===== src/rtl/load_store_unit.sv =====
// load_store_unit: MEM-stage initiator that turns pipeline load/store requests
// into word-aligned, byte-enabled data-memory transactions. An access that
// crosses a 4-byte boundary is split into two transactions. Load lanes are
// merged and sign/zero extended, and the result comes back with a one-cycle
// response pulse.
module load_store_unit #(
  parameter int ADDR_W = 32
) (
  input  logic              clk,
  input  logic              rst,
  input  logic              req_valid,
  output logic              req_ready,
  input  logic              req_we,
  input  logic [1:0]        req_type,
  input  logic              req_u,
  input  logic [ADDR_W-1:0] req_addr,
  input  logic [31:0]       req_wdata,
  output logic              rsp_valid,
  output logic [31:0]       rsp_rdata,
  output logic              mem_req,
  output logic              mem_we,
  output logic [ADDR_W-1:0] mem_addr,
  output logic [31:0]       mem_wdata,
  output logic [3:0]        mem_be,
  input  logic              mem_ack,
  input  logic [31:0]       mem_rdata
);

  typedef enum logic [1:0] {IDLE, ACC0, ACC1, RESP} state_t;

  state_t      state;

  // Request fields latched at accept time
  logic        we_q;
  logic        u_q;
  logic [1:0]  type_q;
  logic [1:0]  off_q;
  logic [31:0] wdata_q;
  logic [2:0]  hi_be_q;
  logic        split_q;
  logic [31:0] lo;

  // Values derived from the incoming request
  logic [6:0]  accept_mask;
  logic        accept_split;
  logic [31:0] accept_wdata;

  // Second-transaction write data
  logic [5:0]  hi_shift;
  logic [31:0] hi_wdata;

  // Load merge and extension
  logic [55:0] merged;
  logic [31:0] load_raw;
  logic [31:0] load_result;

  // Byte-lane mask of the access, shifted to its offset; bits 6:4 spill into the next word
  function automatic logic [6:0] lane_mask(input logic [1:0] size, input logic [1:0] off);
    logic [6:0] base;
    case (size)
      2'b00:   base = 7'b0000001;
      2'b01:   base = 7'b0000011;
      default: base = 7'b0001111;
    endcase
    return base << off;
  endfunction

  // True when the access runs past the end of its first word
  function automatic logic access_split(input logic [1:0] size, input logic [1:0] off);
    logic [2:0] n;
    case (size)
      2'b00:   n = 3'd1;
      2'b01:   n = 3'd2;
      default: n = 3'd4;
    endcase
    return ({1'b0, off} + n) > 3'd4;
  endfunction

  // Sign or zero extension of the right-justified load value
  function automatic logic [31:0] extend(input logic [31:0] raw, input logic [1:0] size,
                                         input logic u);
    logic [31:0] res;
    case (size)
      2'b00:   res = u ? {24'h0, raw[7:0]}  : {{24{raw[7]}}, raw[7:0]};
      2'b01:   res = u ? {16'h0, raw[15:0]} : {{16{raw[15]}}, raw[15:0]};
      default: res = raw;
    endcase
    return res;
  endfunction

  // Lane mask, split flag and lane-shifted write data for the request being offered
  always_comb begin
    accept_mask  = lane_mask(req_type, req_addr[1:0]);
    accept_split = access_split(req_type, req_addr[1:0]);
    accept_wdata = req_wdata << {req_addr[1:0], 3'b000};
  end

  // Upper store bytes are moved down to the low lanes of the following word
  always_comb begin
    hi_shift = {3'd4 - {1'b0, off_q}, 3'b000};
    hi_wdata = wdata_q >> hi_shift;
  end

  // Merge the final ack's read data with the captured low word and extract the access;
  // only 24 bits of the upper word can ever land in the result, since offset >= 1 when split
  always_comb begin
    merged = (state == ACC1) ? {mem_rdata[23:0], lo} : {24'h0, mem_rdata};
    case (off_q)
      2'd0:    load_raw = merged[31:0];
      2'd1:    load_raw = merged[39:8];
      2'd2:    load_raw = merged[47:16];
      default: load_raw = merged[55:24];
    endcase
    load_result = extend(load_raw, type_q, u_q);
  end

  // Main FSM: accepts a request, issues one or two memory transactions, then pulses the response
  always_ff @(posedge clk or posedge rst) begin
    if (rst) begin
      state     <= IDLE;
      req_ready <= 1'b1;
      rsp_valid <= 1'b0;
      rsp_rdata <= '0;
      mem_req   <= 1'b0;
      mem_we    <= 1'b0;
      mem_addr  <= '0;
      mem_wdata <= '0;
      mem_be    <= '0;
      we_q      <= 1'b0;
      u_q       <= 1'b0;
      type_q    <= '0;
      off_q     <= '0;
      wdata_q   <= '0;
      hi_be_q   <= '0;
      split_q   <= 1'b0;
      lo        <= '0;
    end else begin
      rsp_valid <= 1'b0;
      case (state)
        IDLE: begin
          if (req_valid) begin
            we_q      <= req_we;
            u_q       <= req_u;
            type_q    <= req_type;
            off_q     <= req_addr[1:0];
            wdata_q   <= req_wdata;
            hi_be_q   <= accept_mask[6:4];
            split_q   <= accept_split;
            lo        <= '0;
            req_ready <= 1'b0;
            mem_req   <= 1'b1;
            mem_we    <= req_we;
            mem_addr  <= {req_addr[ADDR_W-1:2], 2'b00};
            mem_be    <= accept_mask[3:0];
            mem_wdata <= accept_wdata;
            state     <= ACC0;
          end
        end
        ACC0: begin
          if (mem_ack) begin
            if (!we_q) begin
              lo <= mem_rdata;
            end
            if (split_q) begin
              mem_addr  <= mem_addr + ADDR_W'(4);
              mem_be    <= {1'b0, hi_be_q};
              mem_wdata <= hi_wdata;
              state     <= ACC1;
            end else begin
              mem_req   <= 1'b0;
              mem_we    <= 1'b0;
              mem_be    <= '0;
              mem_wdata <= '0;
              rsp_valid <= 1'b1;
              rsp_rdata <= we_q ? 32'h0 : load_result;
              state     <= RESP;
            end
          end
        end
        ACC1: begin
          if (mem_ack) begin
            mem_req   <= 1'b0;
            mem_we    <= 1'b0;
            mem_be    <= '0;
            mem_wdata <= '0;
            rsp_valid <= 1'b1;
            rsp_rdata <= we_q ? 32'h0 : load_result;
            state     <= RESP;
          end
        end
        RESP: begin
          req_ready <= 1'b1;
          state     <= IDLE;
        end
        default: begin
          req_ready <= 1'b1;
          mem_req   <= 1'b0;
          state     <= IDLE;
        end
      endcase
    end
  end

endmodule


===== config.mk =====
export PLATFORM = asap7
export DESIGN_NAME = load_store_unit
export DESIGN_NICKNAME = d
export VERILOG_FILES = /design/src/rtl/load_store_unit.sv
export SDC_FILE = /design/constraint.sdc
export NUM_CORES = 1
export LEC_CHECK = 0
export BUFFER_PORTS_ARGS = -buffer_cell BUFx4_ASAP7_75t_R
export CAP_MARGIN = 20
export CORE_MARGIN = 3
export CORE_UTILIZATION = 40
export CORNER = TC
export DETAILED_ROUTE_END_ITERATION = 6
export SYNTH_ARGS = -nofsm -noshare
export SYNTH_HDL_FRONTEND = slang
export SYNTH_SLANG_ARGS = --single-unit

===== constraint.sdc =====
# times in ps, capacitances in fF
create_clock -name clk -period 1085 [get_ports clk]
set_clock_uncertainty 20 [all_clocks]
set_input_delay 217 -clock clk [delete_from_list [all_inputs] [get_ports clk]]
set_output_delay 217 -clock clk [all_outputs]
set_load 3 [all_outputs]

## Word level (Yosys, flattened, before mapping)

Index checks and enable logic that the tools add are counted.

| operators by class | value |
|---|---|
| add/subtract/negate cells | 3 |
| multiply operators | 0 |
| divide/modulo/power cells | 0 |
| order comparisons | 1 |
| equality and inequality tests | 13 |
| shift operators | 3 |
| multiplexer cells | 48 |
| bitwise gates (word level) | 0 |
| reductions and logical operators | 16 |

Operator list:

| kind | count |
|---|---|
| 2-to-1 mux 32 bit | 16 |
| case mux 32 bit (2 select lines) | 4 |
| case mux 32 bit (3 select lines) | 2 |
| 2-to-1 mux 56 bit | 1 |
| adder 32 x 3 -> 32 bit, second input constant | 1 |
| << shifter 32 x 5 -> 32 bit | 1 |
| >> shifter 32 x 6 -> 32 bit | 1 |
| AND reduction 4 bit | 4 |
| 2-to-1 mux 4 bit | 3 |
| inequality test 2 bit, second input constant | 6 |
| case mux 4 bit (3 select lines) | 1 |
| 2-to-1 mux 1 bit | 10 |
| == test 2 x 1 -> 1 bit, second input constant | 4 |
| logical NOT 2 bit | 4 |
| case mux 2 bit (4 select lines) | 1 |
| case mux 4 bit (2 select lines) | 1 |
| << shifter 7 x 2 -> 7 bit | 1 |
| == test 2 bit, second input constant | 3 |
| 2-to-1 mux 2 bit | 3 |
| case mux 1 bit (3 select lines) | 2 |
| case mux 3 bit (2 select lines) | 1 |
| nonzero test 2 bit | 3 |
| AND reduction 5 bit | 1 |
| case mux 1 bit (2 select lines) | 2 |
| other kinds (7) | 8 |

| storage, ports and cells | value |
|---|---|
| register bits after elaboration | 180 |
| bits in latches | 0 |
| bits in writable memories | 0 |
| ROM bits | 0 |
| memories kept | 0 |

## Depth between registers and ports, before layout

Gate-level depths: netlist of the first run.

| depth | value |
|---|---|
| depth in word-level cells | 9 |
| mapped depth | 9 |

## Least setup slack after synthesis of the first run

OpenSTA, ideal clock, no wires.

| timing path | value |
|---|---|
| path kind | in2reg |
| start point | input req_valid |
| end point | register mem_addr[12] |
| data arrival time | 410.6 ps |
| slack | 626.3 ps |
| cell stages on the path | 8 |
| buffers on the path | 3 |
| path through | AND2x2 NAND2x1 BUFx2 AO21x1 BUFx2 BUFx2 AO21x1 AOI22x1 |

| between the ends | value |
|---|---|
| word-level cells in the longest chain between the ends | 2 |

RTL lines:

| element | RTL line | source |
|---|---|---|
| from (decl) | 11 | `input logic req_valid,` |
| inequality test 2 bit (no line) | -- |  |
| AND reduction 4 bit (no line) | -- |  |
| to (signal assigned) | 153 | `mem_addr <= {req_addr[ADDR_W-1:2], 2'b00};` |
| to (signal assigned) | 165 | `mem_addr <= mem_addr + ADDR_W'(4);` |
| to (decl) | 22 | `output logic [ADDR_W-1:0] mem_addr,` |

Every way passes these cells.
A chain may end at the register's enable or synchronous reset.

## Worst setup path in the final report of the first run

| timing path | value |
|---|---|
| start point | register state[0] |
| end point | register rsp_rdata[24] |

| between the ends | value |
|---|---|
| word-level cells in the longest chain between the ends | 9 |

RTL lines:

| element | RTL line | source |
|---|---|---|
| from (decl) | 31 | `state_t state;` |
| from (signal assigned) | 120 | `state <= IDLE;` |
| from (signal assigned) | 156 | `state <= ACC0;` |
| from (signal assigned) | 168 | `state <= ACC1;` |
| == test 2 bit | 107, 139 |  |
| 2-to-1 mux 56 bit | 107 | `merged = (state == ACC1) ? {mem_rdata[23:0], lo} : {24'h0, mem_rdata};` |
| case mux 32 bit (3 select lines) | 108 | `case (off_q)` |
| 2-to-1 mux 32 bit (on tied branches) | 85, 84 |  |
| case mux 32 bit (2 select lines) | 83 | `case (size)` |
| 2-to-1 mux 32 bit | 175, 187 |  |
| 2-to-1 mux 32 bit | 164 | `if (split_q) begin` |
| 2-to-1 mux 32 bit | 160 | `if (mem_ack) begin` |
| case mux 32 bit (2 select lines) | 139 | `case (state)` |
| to (signal assigned) | 175 | `rsp_rdata <= we_q ? 32'h0 : load_result;` |
| to (signal assigned) | 187 | `rsp_rdata <= we_q ? 32'h0 : load_result;` |
| to (decl) | 19 | `output logic [31:0] rsp_rdata,` |

Parallel ways exist; a longest one is shown, timed or not. The select of a mux whose other input is x is not followed.

==> reports/metrics.cfg, run 1 <==
[run_status]
status=complete, no violations

[critical_path]
cp_num_buf_inv=2
crit_path_end=rsp_rdata[24]$_DFFE_PP0P_
cp.depth=7
arrival_ps=628
r2r_end=rsp_rdata[24]$_DFFE_PP0P_
critPathMaxFanout=33
cpPeakStageDelay_ps=153
crit_type=register to register
cpLargestDelayFamily=compound AO/OA/AOI/OAI gates
endpoint_kind=register
cp_cell_sequence=INVx4 > AND3x1 > OAI21x1 > INVx2 > AND4x1 > OA211x2 > AO221x1
slowest_stage=DFFASRHQNx1
start_kind=register
critical_path_required_ps=1142
cp-startpoint=state[0]$_DFFE_PP0P_
r2r_slack_ps=514
r2r_cells=7
reg2reg_from=state[0]$_DFFE_PP0P_

[finish]
finalInstanceArea_um2=186
antenna_cells=0
drive_gt1_share_pct=30.8
finalNetCount=1585
fill_cells=2052
syn2layout_area_growth_pct=20.3

[floorplan]
num_rows=71
io_pins=208
dieArea_um2=658
core_region_area_um2=376
start_util_pct=41.1
die_w_um=25.6
die_h_um=25.6

[clock_tree]
cts-resized-gates=0
cts_buffer_depth=2
tritoncts=done
clock_latency_ps=88
root_buffer=BUFx4
ctsHoldBuffers=0
cts_made_buffers=17
clkTransAtPathRegs_ps=17
htreeDepth=4
postCtsSetupRepairBufs=0
clock-sinks=169

[power]
netSwitchingFraction_pct=41.9
p_switching_mw=0.510
power_per_cell_area_nw_per_um2=6560
p_int_mw=0.708
power.leakage_nw=131
fin_total_pwr_mw=1.22
p_comb_share_pct=58.4
power_frac_clock_pct=13.1
seq_power_share_pct=28.5
irDropWorstVdd_v=0.00204

[sta]
setup_viol=0
fin_crit_ps=571
finalHoldViolCount=0
slew_headroom_pct=22.1
maxSlewViolCount=0
fmax_mhz=1750
setup-tns-final_ps=0
rsz0062_at_grt=no
fin_crit_sh_pct=52.6
tightestPinTransition_ps=249

[detailed_routing]
via_per_inst=7.87
ant_nets=0
drc=0
totalWireLength_um=4770
vias=12871
routedWlPerCell_um=2.92
dr.pass1.iters=6
drt_iter0_drc=273

[logic_synthesis]
ys_ff_latch=169
yosysTopAreaCell=DFFASRHQNx1
synth_top_area_share_pct=41.5
netlist_instances=1172
syn_area_per_cell_um2=0.132
ys.flop_type=DFFASRHQNx1
ys_top_cells_by_count=INVx1 (170), DFFASRHQNx1 (169), AO21x1 (135)
syn-cell-area_um2=154
yosys.cell_count.top_type=INVx1
synthArstFlopShare_pct=100
ys_types=37
ys_warn_count=1
synth_area_leaders=DFFASRHQNx1 (42%), AO21x1 (7.7%), OA21x2 (6.0%)
ys_seq_area_share_pct=41.5

[placed_design]
dp_hpwl_um=3430
gp_congestion=0.560
placed_cell_area_um2=181
io_buffers=205

[global_route]
grt_use_total_pct=8.45
grt_pass1_vias=11176
grtUsagem4_pct=4.02
use_m3_pct=13.9
top_usage_layer=M2
gr-total-overflow=0
m2_usage_pct=20.1
grt_max_degree=90
grt_pass1_wl_um=6880

[worst_hold_path]
hold_path.class=register to register

[run]
drv_cap=0

## worst register-to-register path, stage by stage, from the launching register on
cell	delay [ps]
DFFASRHQNx1	153
INVx4	76
AND3x1	55
OAI21x1	87
INVx2	44
AND4x1	27
OA211x2	56
AO221x1	42
## metal layers
layer	part of all wire (%)	vias up	wire (um)
M4	14	151	645
M3	40	915	1920
M7	0	-	0
M6	0	0	0
M5	7.5	2	360
M2	39	7230	1850
M1	-	4573	-
## final cells by class
type	count	area [um2]	share of cell area, %
Multi-Input combinational cell	734	75.3	40.5
Sequential cell	169	64.1	34.5
Timing Repair Buffer	214	21.8	11.8
Inverter	174	7.74	4.17
Tie cell	171	7.48	4.03
Clock buffer	24	4.45	2.39
Tap cell	142	4.14	2.23
Clock inverter	8	0.714	0.385
## how the worst min path moves through the flow
stage | slack (ps) | from | endpoint | depth (start not counted)
after CTS | 37 | mem_be[0]$_DFFE_PP0P_ | mem_be[0]$_DFFE_PP0P_ | 1
after global placement | 37 | mem_be[0]$_DFFE_PP0P_ | mem_be[0]$_DFFE_PP0P_ | 1
after detailed placement | 37 | mem_be[0]$_DFFE_PP0P_ | mem_be[0]$_DFFE_PP0P_ | 1
after floorplan | 35 | mem_req$_DFFE_PP0P_ | mem_req$_DFFE_PP0P_ | 1
final | 37 | mem_be[0]$_DFFE_PP0P_ | mem_be[0]$_DFFE_PP0P_ | 1
after global routing | 38 | mem_req$_DFFE_PP0P_ | mem_req$_DFFE_PP0P_ | 1
## layout by cell type, fill, tap and decap left out, types with 41 or more instances in the layout
cell and instances:
BUFx4 206, AO32x1 43, TIEHIx1 169, AND3x1 67
NAND2x1 41, OA21x2 90, AO22x1 50, OR3x1 50
AO221x1 42, DFFASRHQNx1 169, AO21x1 135, INVx1 169
AND2x2 55
## logic make-up (layout without fill, tap and decap cells)
family                 after synthesis  in the layout  synth area share, %
AO/OA/AOI/OAI                      440            440                 31.7
AND/OR/NAND/NOR                    294            294                 17.1
other                                2            171               0.0567
buffers and inverters              267            420                 9.66
flip-flops                         169            169                 41.5
## power by group through the flow
stage / sequential (mW) / combinational, mW / clock [mW]
2_1_floorplan: 0.341 / 0.561 / 0
3_3_place_gp: 0.350 / 0.709 / 0
3_5_place_dp: 0.351 / 0.714 / 0
4_1_cts: 0.347 / 0.716 / 0.161
5_1_grt: 0.352 / 0.749 / 0.167
6_report: 0.347 / 0.712 / 0.159
## state kept, by name (all words and copies together) (netlist names), 2 cells and up
| signal | cells |
|---|---|
| state | 2 |
| rsp_rdata | 32 |
| hi_be_q | 3 |
| mem_be | 4 |
| wdata_q | 24 |
| type_q | 2 |
| mem_addr | 30 |
| off_q | 2 |
| lo | 32 |
| mem_wdata | 32 |
## through the flow
stage                     std cells  setup WS (ps)  utilization [%]  hold WS, ps
after floorplan                1341            206                -         34.8
after global placement         1603            458             48.0         37.2
after detailed placement       1604            471             48.0         37.3
after CTS                      1636            528             49.4         37.1
after global routing           1636            493             49.4         38.5
final                          1636            514             49.4         36.6
No activity file was read; power rests on OpenSTA's default activity.
==> inputs of run 2 (changes only) <==
==> constraint.sdc (replaced) <==
# times in ps, capacitances in fF
create_clock -name clk -period 560 [get_ports clk]
set_clock_uncertainty 20 [all_clocks]
set_input_delay 112 -clock clk [delete_from_list [all_inputs] [get_ports clk]]
set_output_delay 112 -clock clk [all_outputs]
set_load 3 [all_outputs]
==> reports/metrics.cfg, run 2 (synthesis gave the netlist of run 1 again) <==
[run_status]
status=complete, no violations

[finish]
drive_gt1_share_pct=31.2  ; +0.37 points
top_regs=lo: 32 flops, mem_wdata: 32 flops, rsp_rdata: 32 flops
fin_cells=1644  ; +0.49%
fill_cells=2077  ; +1.2%
finalNetCount=1593  ; +0.50%
antenna_cells=0  ; unchanged
syn2layout_area_growth_pct=20.9
fin_util_pct=49.6  ; +0.23 points
multiInputGateArea_um2=75.3  ; unchanged
seq_area_um2=64.1  ; unchanged
mostFrequentLayoutCells=BUFx4 (206), INVx1 (169), DFFASRHQNx1 (169), TIEHIx1 (169), AO21x1 (135)
final_common_cell=BUFx4
finalInstanceArea_um2=187  ; +0.47%

[clock_tree]
cts_buffer_depth=2  ; unchanged
cts-resized-gates=0  ; unchanged
clock-sinks=169  ; unchanged
cts_made_buffers=17  ; unchanged
tritoncts=done
clock_latency_ps=91  ; +4 ps
root_buffer=BUFx4
postCtsSetupRepairBufs=0  ; unchanged
clkTransAtPathRegs_ps=19  ; about the same
htreeDepth=4  ; unchanged
ctsHoldBuffers=0  ; unchanged

[sta]
rsz0062_at_grt=no
holdWs_ps=25.0  ; -11.6 ps
setup-tns-final_ps=0  ; unchanged
tightestPinTransition_ps=235  ; -14.3 ps
worst_slack_ps=129  ; -385 ps
setup_viol=0  ; unchanged
fin_crit_sh_pct=77.0  ; +24 points
finalHoldViolCount=0  ; unchanged
fmax_mhz=2320  ; +32%
fin_crit_ps=431  ; -140 ps
maxSlewViolCount=0  ; unchanged
slew_headroom_pct=26.6  ; +4.5 points

[detailed_routing]
totalWireLength_um=4730  ; -0.92%
vias=12826  ; -0.35%
drc=0  ; unchanged
dr.pass1.iters=4  ; -2
ant_nets=0  ; unchanged
routedWlPerCell_um=2.88  ; -1.4%
drt_iter0_drc=462  ; +69%
via_per_inst=7.80  ; -0.83%

[critical_path]
cp_num_buf_inv=1  ; -1
cp_cell_sequence=INVx2 > NAND2x2 > OA33x2 > AO21x1 > OA211x2 > AO221x1
critPathMaxFanout=19  ; -42%
critical_path_required_ps=622  ; -521 ps
endpoint_kind=register
slowest_stage=DFFASRHQNx1
cpPeakStageDelay_ps=103  ; -50 ps
cp.depth=6  ; -1
arrival_ps=493  ; -135 ps
cpLargestDelayFamily=compound AO/OA/AOI/OAI gates
start_kind=register
crit_type=register to register
r2r_cells=6  ; -1

[global_route]
gr-total-overflow=0  ; unchanged
grt_pass1_vias=11020  ; -1.4%
grt_use_total_pct=8.37  ; -0.082 points
grt_pass1_wl_um=6780  ; -1.4%
grt_max_degree=65  ; -28%

[floorplan]
die_h_um=25.6  ; unchanged
num_rows=71  ; unchanged
dieArea_um2=658  ; unchanged
core_region_area_um2=376  ; unchanged
die_w_um=25.6  ; unchanged
start_util_pct=41.1  ; unchanged
io_pins=208  ; unchanged

[placed_design]
gp_congestion=0.575  ; +2.7%
dp.cells=1612  ; +0.50%
place_ws_ps=121  ; -350 ps
dp_hpwl_um=3520  ; +2.6%
placed_cell_area_um2=181  ; +0.45%
io_buffers=205  ; unchanged

[power]
fin_total_pwr_mw=2.35  ; +93%
power.leakage_nw=132  ; +0.70%
irDropWorstVdd_v=0.00405  ; +98%
power_per_cell_area_nw_per_um2=12600  ; +92%

[worst_hold_path]
hold_path.class=input pin to asynchronous set/reset pin

[run]
drv_cap=0  ; unchanged

run 2: worst paths after layout:
| kind | startpoint | end | slack (ps) |
|---|---|---|---|
| worst max-delay path | off_q[1]$_DFFE_PP0P_ | rsp_rdata[16]$_DFFE_PP0P_ | 129 |
| worst min-delay path | rst | mem_addr[7]$_DFFE_PP0P_ | 25 |
| worst max register to register | off_q[1]$_DFFE_PP0P_ | rsp_rdata[16]$_DFFE_PP0P_ | 129 |
| worst min register to register | mem_req$_DFFE_PP0P_ | mem_req$_DFFE_PP0P_ | 37 |
| max in group asynchronous | rst | wdata_q[23]$_DFFE_PP0P_ | 340 |
| min in group clk | req_addr[7] | mem_addr[7]$_DFFE_PP0P_ | 29 |
run 2: per-layer routing:
layer / up-vias / track usage (%) / routed length [um] / share of wire (%)
M1: 4589 / - / - / -
M2: 7111 / 19.5 / 1780 / 38
M3: 981 / 13.5 / 1870 / 40
M4: 145 / 4.49 / 712 / 15
M5: 0 / 4.26 / 366 / 7.7
M6: 0 / 0 / 0 / 0
M7: - / 0 / 0 / 0
run 2: worst register-to-register path, delay by kind of cell, from the launching register on:
family,cells,stage delay [ps]
AO/OA/AOI/OAI,4,178
buffers and inverters,1,71
flip-flops,1,103
AND/OR/NAND/NOR,1,50
run 2: cell type report:
cell class | count | area share [%]
Multi-Input combinational cell | 734 | 40.3
Tap cell | 142 | 2.22
Clock inverter | 12 | 0.696
Tie cell | 171 | 4.01
Sequential cell | 169 | 34.3
Inverter | 174 | 4.15
Timing Repair Buffer | 222 | 12.1
Clock buffer | 20 | 2.10
run 2: power breakdown:
part / total [mW] / internal (mW) / switching [mW]
Combinational: 1.38 / 0.636 / 0.744
Clock: 0.303 / 0.155 / 0.148
Sequential: 0.670 / 0.568 / 0.102
Total: 2.35 / 1.36 / 0.994
==> inputs of run 3 (changes only) <==
--- a/config.mk
+++ b/config.mk
@@ -5,6 +5,7 @@
 export SDC_FILE = /design/constraint.sdc
 export NUM_CORES = 1
 export LEC_CHECK = 0
+export ABC_AREA = 1
 export BUFFER_PORTS_ARGS = -buffer_cell BUFx4_ASAP7_75t_R
 export CAP_MARGIN = 20
 export CORE_MARGIN = 3
==> constraint.sdc (replaced) <==
# times in ps, capacitances in fF
create_clock -name clk -period 403 [get_ports clk]
set_clock_uncertainty 20 [all_clocks]
set_input_delay 80.6 -clock clk [delete_from_list [all_inputs] [get_ports clk]]
set_output_delay 80.6 -clock clk [all_outputs]
set_load 3 [all_outputs]
==> reports/metrics.cfg, run 3 <==
[critical_path]
endpoint_kind=register
critPathMaxFanout=32  ; +13
crit_type=register to register
arrival_ps=420  ; -73 ps
r2r_slack_ps=32  ; -97 ps
start_kind=register
reg2reg_from=state[0]$_DFFE_PP0P_
critical_path_required_ps=451  ; -170 ps
r2r_end=rsp_rdata[9]$_DFFE_PP0P_
r2r_cells=10  ; +4

[global_route]
grt_max_degree=72  ; +11%
top_usage_layer=M2
grt_pass1_wl_um=7280  ; +7.3%
grtUsagem4_pct=4.14  ; -0.34 points
grt_use_total_pct=8.37  ; about the same
grt_pass1_vias=11930  ; +8.3%
gr-total-overflow=0  ; unchanged
use_m3_pct=15.5  ; +2.1 points
m2_usage_pct=18.5  ; -0.98 points

[power]
irDropWorstVdd_v=0.00545  ; +35%
p_comb_share_pct=60.2  ; +1.5 points
p_int_mw=1.81  ; +33%
p_switching_mw=1.65  ; +66%
netSwitchingFraction_pct=47.7  ; +5.5 points
power.leakage_nw=146  ; +10%
fin_total_pwr_mw=3.45  ; +47%
power_frac_clock_pct=12.5  ; -0.4 points
seq_power_share_pct=27.3  ; -1.2 points
power_per_cell_area_nw_per_um2=16800  ; +33%

[finish]
mostFrequentLayoutCells=BUFx4 (206), INVx1 (185), DFFASRHQNx1 (169), TIEHIx1 (169), AO21x1 (141)
drive_gt1_share_pct=26.5  ; -4.7 points
top_regs=lo: 32 flops, mem_wdata: 32 flops, rsp_rdata: 32 flops
final_common_cell=BUFx4
finalNetCount=1787  ; +12%
fill_cells=2214  ; +6.6%
syn2layout_area_growth_pct=24.2
fin_util_pct=50.7  ; +1.1 points
antenna_cells=0  ; unchanged

[detailed_routing]
dr.pass1.iters=6  ; +2
drc=0  ; unchanged
totalWireLength_um=4930  ; +4.1%
vias=13255  ; +3.3%
via_per_inst=7.19  ; -7.9%
ant_nets=0  ; unchanged
drt_iter0_drc=261  ; -44%
routedWlPerCell_um=2.67  ; -7.2%

[logic_synthesis]
ys_types=38  ; +2.7%
ys_warn_count=1  ; unchanged
netlist_instances=1288  ; +9.9%
ys_top_cells_by_count=INVx1 (187), DFFASRHQNx1 (169), AO21x1 (141)
synth_area_leaders=DFFASRHQNx1 (39%), AO21x1 (7.4%), OAI21x1 (7.4%)
synth_top_area_share_pct=38.6  ; -2.9 points
ys_ff_latch=169  ; unchanged
ys_seq_area_share_pct=38.6  ; -2.9 points
synthArstFlopShare_pct=100  ; unchanged
ys.flop_type=DFFASRHQNx1
yosysTopAreaCell=DFFASRHQNx1
syn_area_per_cell_um2=0.129  ; -2.3%
yosys.cell_count.top_type=INVx1
syn-cell-area_um2=166  ; +7.4%

[sta]
fmax_mhz=2690  ; +16%
slew_headroom_pct=34.0  ; +7.3 points
setup_viol=0  ; unchanged
fin_crit_ps=371  ; -60.2 ps
fin_crit_sh_pct=92.1  ; +15 points
setup-tns-final_ps=0  ; unchanged
worst_slack_ps=31.9  ; -96.8 ps
holdWs_ps=7.72  ; -17.3 ps
finalHoldViolCount=0  ; unchanged
rsz0062_at_grt=no
maxSlewViolCount=0  ; unchanged
tightestPinTransition_ps=211  ; -23.5 ps

[placed_design]
dp_hpwl_um=3830  ; +8.8%
io_buffers=205  ; unchanged
gp_congestion=0.595  ; +3.5%
place_ws_ps=38.7  ; -82.4 ps

[clock_tree]
clock_latency_ps=90  ; -2 ps
cts_buffer_depth=2  ; unchanged
tritoncts=done
htreeDepth=4  ; unchanged
clock-sinks=169  ; unchanged
cts_made_buffers=17  ; unchanged
root_buffer=BUFx4
clkTransAtPathRegs_ps=18  ; about the same

[floorplan]
die_h_um=26.4  ; +2.8%
io_pins=208  ; unchanged
num_rows=74  ; +4.2%
dieArea_um2=695  ; +5.6%
start_util_pct=40.9  ; -0.21 points
die_w_um=26.4  ; +2.8%
core_region_area_um2=406  ; +8.0%

[run_status]
status=complete, no violations

[worst_hold_path]
hold_path.class=input pin to asynchronous set/reset pin

[run]
drv_cap=0  ; unchanged

[run 3: area by class of cell]
type / count / area [um2] / share of cell area, %
multi-input combinational: 835 / 85.9 / 41.7
sequential: 169 / 64.1 / 31.1
timing repair buffer: 291 / 28.4 / 13.8
inverter: 198 / 8.97 / 4.36
tie: 171 / 7.48 / 3.63
tap: 148 / 4.32 / 2.10
clock buffer: 18 / 3.54 / 1.72
clock inverter: 14 / 3.16 / 1.54
[run 3: cells by family after synthesis]
kind of cell	Yosys count	share of synthesized area (%)
simple gates	402	22.4
xor+xnor	1	0.0968
flops	169	38.6
buf+inv	282	9.48
other cells	2	0.0528
compound gates	432	29.3
[run 3: worst max path at each step]
stage	start	endpoint	depth (start not counted)
floorplan	state[0]$_DFFE_PP0P_	rsp_rdata[19]$_DFFE_PP0P_	12
finish	state[0]$_DFFE_PP0P_	rsp_rdata[9]$_DFFE_PP0P_	10
global route	off_q[1]$_DFFE_PP0P_	rsp_rdata[20]$_DFFE_PP0P_	8
detailed placement	state[0]$_DFFE_PP0P_	rsp_rdata[16]$_DFFE_PP0P_	10
CTS	off_q[1]$_DFFE_PP0P_	rsp_rdata[23]$_DFFE_PP0P_	8
global placement	off_q[1]$_DFFE_PP0P_	rsp_rdata[24]$_DFFE_PP0P_	8
[run 3: metal layers]
metal | share of wire (%) | wire (um)
M7 | 0 | 0
M6 | 0 | 0
M5 | 5.3 | 262
M4 | 13 | 643
M3 | 45 | 2210
M2 | 37 | 1810
[run 3: power groups by stage]
| stage | Clock (mW) | Combinational [mW] | Sequential, mW |
|---|---|---|---|
| after global routing | 0.453 | 2.19 | 0.956 |
| after global placement | 0 | 2.07 | 0.952 |
| after detailed placement | 0 | 2.08 | 0.954 |
| after CTS | 0.437 | 2.10 | 0.942 |
| after floorplan | 0 | 1.62 | 0.921 |
| final | 0.432 | 2.08 | 0.944 |
[run 3: what timing repair did]
item | CTS | global route
setup buffers | 0 | 0
gates resized for setup | 0 | 0
hold buffers | 42 | 0
endpoints found under the hold margin | 46 | 0
[run 3: through the flow]
stage,cell area [um2],cells
after global routing,206,1844
after detailed placement,196,1770
after global placement,196,1770
after CTS,206,1844
final,206,1844
after floorplan,173,1457
[run 3: worst max-delay path, cell delays in order, from the launching register on]
cell and delay (ps):
DFFASRHQNx1 73, BUFx3 37, INVx4 11, NOR2x2 22
BUFx3 54, NOR2x1 21, AO21x1 30, OA21x2 27
AOI21x1 13, OAI21x1 12, NAND2x1 14
